$ cat src/rtl/dcb277_alu_seg7.sv
// dcb277_alu_seg7
// 4-bit registered ALU with a hexadecimal 7-segment display of the result,
// wrapped in the standard user-project pin interface.
//
// Ports:
//   clk      system clock, rising edge active
//   rst_n    asynchronous active-low reset
//   ena      clock enable; the result and flag registers hold while low
//   ui_in    [3:0] = operand A, [7:4] = operand B
//   uio_in   [3:0] = function code, [7:4] ignored
//   uo_out   [6:0] = segments g..a of the result (active high), [7] = C flag
//   uio_out  [3:0] = 0, [4] = C, [5] = Z, [6] = N, [7] = V
//   uio_oe   constant 8'hF0 (high nibble driven as outputs)
module dcb277_alu_seg7 #(
  parameter int WIDTH = 4  // fixed at 4; the pin map depends on it
) (
  input  logic       clk,
  input  logic       rst_n,
  input  logic       ena,
  input  logic [7:0] ui_in,
  input  logic [7:0] uio_in,
  output logic [7:0] uo_out,
  output logic [7:0] uio_out,
  output logic [7:0] uio_oe
);

  typedef enum logic [3:0] {
    FN_ADD  = 4'b0000,
    FN_SUB  = 4'b0001,
    FN_AND  = 4'b0100,
    FN_OR   = 4'b0101,
    FN_XOR  = 4'b0110,
    FN_SLL  = 4'b1000,
    FN_SRL  = 4'b1001,
    FN_SRA  = 4'b1010,
    FN_PASS = 4'b1111
  } func_e;

  logic [WIDTH-1:0] a, b;
  logic [3:0]       func;

  assign a    = ui_in[3:0];
  assign b    = ui_in[7:4];
  assign func = uio_in[3:0];

  // High nibble of uio_in has no function.
  logic unused_ok;
  assign unused_ok = &{1'b0, uio_in[7:4]};

  logic [WIDTH-1:0] y_d, y_q;
  logic             c_d, c_q;
  logic             z_d, z_q;
  logic             n_d, n_q;
  logic             v_d, v_q;

  // Shared adder: subtraction reuses it as A + ~B + 1.
  logic [WIDTH-1:0] b_eff;
  logic             cin;
  logic [WIDTH:0]   sum;
  logic             big_shift;

  always_comb begin
    // NOTE: every signal gets a default first so no path through the case
    // leaves it unassigned, which would otherwise infer a latch.
    y_d       = '0;
    c_d       = 1'b0;
    v_d       = 1'b0;
    b_eff     = (func == FN_SUB) ? ~b : b;
    cin       = (func == FN_SUB);
    sum       = {1'b0, a} + {1'b0, b_eff} + {{WIDTH{1'b0}}, cin};
    big_shift = (b >= 4'd4);

    unique case (func)
      FN_ADD, FN_SUB: begin
        y_d = sum[WIDTH-1:0];
        // For subtraction the carry out is the inverted borrow.
        c_d = sum[WIDTH];
        // Overflow: operands of equal sign produce a result of the other sign.
        v_d = (a[WIDTH-1] == b_eff[WIDTH-1]) && (sum[WIDTH-1] != a[WIDTH-1]);
      end
      FN_AND:  y_d = a & b;
      FN_OR:   y_d = a | b;
      FN_XOR:  y_d = a ^ b;
      FN_SLL:  y_d = big_shift ? '0 : (a << b[1:0]);
      FN_SRL:  y_d = big_shift ? '0 : (a >> b[1:0]);
      FN_SRA:  y_d = big_shift ? {WIDTH{a[WIDTH-1]}}
                               : $unsigned($signed(a) >>> b[1:0]);
      FN_PASS: y_d = a;
      default: y_d = '0;
    endcase

    z_d = (y_d == '0);
    n_d = y_d[WIDTH-1];
  end

  // NOTE: sequential state uses non-blocking assignments so every register
  // samples the pre-edge values, independent of statement order.
  always_ff @(posedge clk or negedge rst_n) begin
    if (!rst_n) begin
      y_q <= '0;
      c_q <= 1'b0;
      z_q <= 1'b0;
      n_q <= 1'b0;
      v_q <= 1'b0;
    end else if (ena) begin
      y_q <= y_d;
      c_q <= c_d;
      z_q <= z_d;
      n_q <= n_d;
      v_q <= v_d;
    end
  end

  // Hex digit to segments g..a, active high.
  logic [6:0] seg;

  always_comb begin
    seg = 7'h00;
    unique case (y_q)
      4'h0: seg = 7'h3F;
      4'h1: seg = 7'h06;
      4'h2: seg = 7'h5B;
      4'h3: seg = 7'h4F;
      4'h4: seg = 7'h66;
      4'h5: seg = 7'h6D;
      4'h6: seg = 7'h7D;
      4'h7: seg = 7'h07;
      4'h8: seg = 7'h7F;
      4'h9: seg = 7'h6F;
      4'hA: seg = 7'h77;
      4'hB: seg = 7'h7C;
      4'hC: seg = 7'h39;
      4'hD: seg = 7'h5E;
      4'hE: seg = 7'h79;
      4'hF: seg = 7'h71;
      default: seg = 7'h00;
    endcase
  end

  assign uo_out  = {c_q, seg};
  assign uio_out = {v_q, n_q, z_q, c_q, 4'b0000};
  assign uio_oe  = 8'hF0;

endmodule

$ cat config.mk
export PLATFORM = ihp-sg13g2
export DESIGN_NAME = dcb277_alu_seg7
export DESIGN_NICKNAME = d
export VERILOG_FILES = /design/src/rtl/dcb277_alu_seg7.sv
export SDC_FILE = /design/constraint.sdc
export NUM_CORES = 1
export LEC_CHECK = 0
export ABC_AREA = 1
export BUFFER_PORTS_ARGS = -buffer_cell sg13g2_buf_1
export CAP_MARGIN = 20
export CORE_AREA = 18 18 81 84
export CTS_CLUSTER_SIZE = 4
export DETAILED_ROUTE_END_ITERATION = 12
export DIE_AREA = 0 0 99 102
export PLACE_DENSITY_LB_ADDON = 0.15
export REMOVE_ABC_BUFFERS = 1
export SETUP_SLACK_MARGIN = 0.02
export SYNTH_ARGS = -nofsm -noshare
export SYNTH_HDL_FRONTEND = slang
export SYNTH_SLANG_ARGS = --single-unit
$ cat constraint.sdc
create_clock -name clk -period 2.3 [get_ports clk]
set_input_delay 0.23 -clock clk [delete_from_list [all_inputs] [get_ports clk]]
set_output_delay 0.23 -clock clk [all_outputs]
set_load 0.01 [all_outputs]
==> flow_summary.ini <==
[clocking]
post_cts_resized = 0
cts.sinks = 7
htreeDepth = 1
ctsHoldBuffers = 0
cts_tree = built
clk_path_buf_depth = 2
postCtsSetupRepairBufs = 0
clk_latency_ps = 140
cts_inserted_buffers = 3
cts_root_buf = buf_2
path_clk_slew_ps = 50

[job]
maxCapViolCount = 0

[sta]
drv_fanout = 0
worst-slew-pin-transition_ps = 313
rsz0062_at_grt = false
relSlewSlack = 0.875
setup_violations = 0
min_period_ps = 1440
tns_ps = 0
post-route-period-util = 0.627
slew_violations = 0
max_freq_ghz = 0.693
hold_viol = 0
final.setup_skew_ps = 0

[synthesis]
synth-main-ff-cell = dfrbpq_1
synthXorXnorAreaFrac = 0.0138
synth_most_common_cell = nand2_1
synth_comb_area_leader = simple AND/OR/NAND/NOR gates
yosysTopAreaCell = nand2_1
ys_seq_area_frac = 0.163
syn_inst = 224
ys_warn_count = 1
synth_common_cells = nand2_1, inv_1, nor2_1
syn_area_sq_mm = 0.00211
ys_types = 27
syn_avg_cell_area_sq_um = 9.42
ys_ff_latch = 7
synthMuxAreaShare = 0
synth_compound_area_frac = 0.177
yosys.area.top_type_share = 0.172
synth.area.top_cells = nand2_1, dfrbpq_1, nor2_1
yosys.area_share.simple = 0.482

[placement]
gp_congestion = 0.513
io_buffers = 26
dp_hpwl_mm = 3.85

[outcome]
status = completed

[worst_hold_path]
hold_class = reg -> reg

[floorplanning]
taps = 0
die_width_um = 99
coreArea_sq_mm = 0.00401
num_rows = 17
ios = 43
fp.dieH_um = 102
start_util = 0.526
dieArea_sq_mm = 0.0101

[layout]
n_fill_cell = 264
final_core_util = 0.565
nets = 267
diodes = 0
drive_gt1_frac = 0.0607
areaGrowthSynthToFinish_pct = 7.31

[routing]
wl_per_cell_um = 18.1
drt_iter0_markers = 109
ant_nets = 0
viasPerCell = 5.54
drtPass1Iterations = 4
routed_wl_mm = 4.47
drc = 0
vias = 1368

[power]
clkPwrFrac = 0.140
comb_power_share = 0.374
p_int_uw = 260
p_leak_uw = 0.112
power_switching_uw = 129
power_uw = 389
p_sw_frac = 0.331
power_density_mw_per_mm2 = 172
power_frac_seq = 0.486
ir_drop_mv = 0.959

[worst_setup_path]
r2r_end = y_q[2]
ff2ff_setup_slack_ps = 1750
arrival_ps = 1460
path_class = in -> reg
critPathCapture = c_q
worstSetupEndpointType = flip-flop
rr_startpoint = y_q[2]
r2r_cells = 2
worstSetupStartpoint = uio_in[3]
cp-start-kind = primary input
crit_required_ps = 2320
crit_path_max_fanout = 6

[global_routing]
grt_pass1_wl_mm = 7.48
grt_max_degree = 9
grt_usage = 0.0631
first_global_vias = 1325
grt-ovfl-total = 0
grt_antenna_before_repair = 0
## cell type report
type	count	area [sq um]	area share
clock buffer	3	27.2	0.0120
clock inverter	1	5.44	0.00240
inverter	31	171	0.0753
multi-input combinational	164	1420	0.627
sequential	7	343	0.151
tie	12	87.1	0.0385
timing repair buffer	29	210	0.0929
## power by group through the flow
stage	clock, uW	combinational (uW)	sequential (uW)
after floorplan	0	94.2	191
after global placement	0	143	191
after detailed placement	0	145	191
after CTS	56.3	146	189
after global routing	61.8	166	191
final	54.2	145	189
## logic make-up after synthesis
kind of cell,after synthesis
other,2
AND/OR/NAND/NOR,123
buffers and inverters,51
XOR/XNOR,2
AO/OA/AOI/OAI,39
flip-flops,7
## layer usage
layer,vias up,wire length (um),global-route usage
Metal4,0,203,0
Metal2,580,2480,0.178
Metal3,47,1790,0.0844
Metal1,741,-,-
Metal5,-,0,0
## per-stage QoR
| stage | setup slack [ps] | hold WS [ps] | cells | area, sq um |
|---|---|---|---|---|
| after floorplan | 1030 | 294 | 214 | 2020 |
| after global placement | 701 | 281 | 243 | 2230 |
| after detailed placement | 702 | 283 | 243 | 2230 |
| after CTS | 858 | 298 | 247 | 2260 |
| after global routing | 680 | 323 | 247 | 2260 |
| final | 858 | 295 | 247 | 2260 |
## worst max-delay path: stages
cell      delay (ps)
buf_1             80
nor2_2           120
nand3_1          250
o21ai_1          250
a21oi_2          120
nor2b_2           80
inv_2             40
nand2b_2          50
nor2_2            40
nor2_2            60
nand3_1           90
o21ai_1           50
## cells in the final DEF, fill, tap and decap left out
| cell | n |
|---|---|
| buf_1 | 29 |
| a21oi_1 | 13 |
| nor2b_1 | 5 |
| tielo | 8 |
| inv_2 | 1 |
| nand2_1 | 50 |
| nand3_1 | 14 |
| nor4_1 | 2 |
| nand3b_1 | 1 |
| nor2_1 | 24 |
| nand2b_1 | 3 |
| dfrbpq_1 | 7 |
| nand2b_2 | 1 |
| nand2_2 | 4 |
| a22oi_1 | 4 |
| nor2b_2 | 1 |
| inv_1 | 31 |
| xnor2_1 | 2 |
| a21o_1 | 2 |
| nor3_1 | 7 |
| and2_1 | 4 |
| nand4_1 | 3 |
| buf_2 | 3 |
| tiehi | 4 |
| o21ai_1 | 19 |
| nor2_2 | 4 |
| a21oi_2 | 1 |
## worst min path at each step
stage / depth (start not counted) / slack, ps / startpoint / to
floorplan: 2 / 290 / v_q / v_q
global placement: 2 / 280 / v_q / v_q
finish: 2 / 300 / z_q / z_q
detailed placement: 2 / 280 / z_q / z_q
CTS: 2 / 300 / z_q / z_q
global route: 2 / 320 / z_q / z_q
## registers in the layout, indices dropped and copies added, names as in the netlist
signal and cells:
z_q 1, y_q 4, c_q 1, v_q 1
Power figures use the tool's default switching activity.
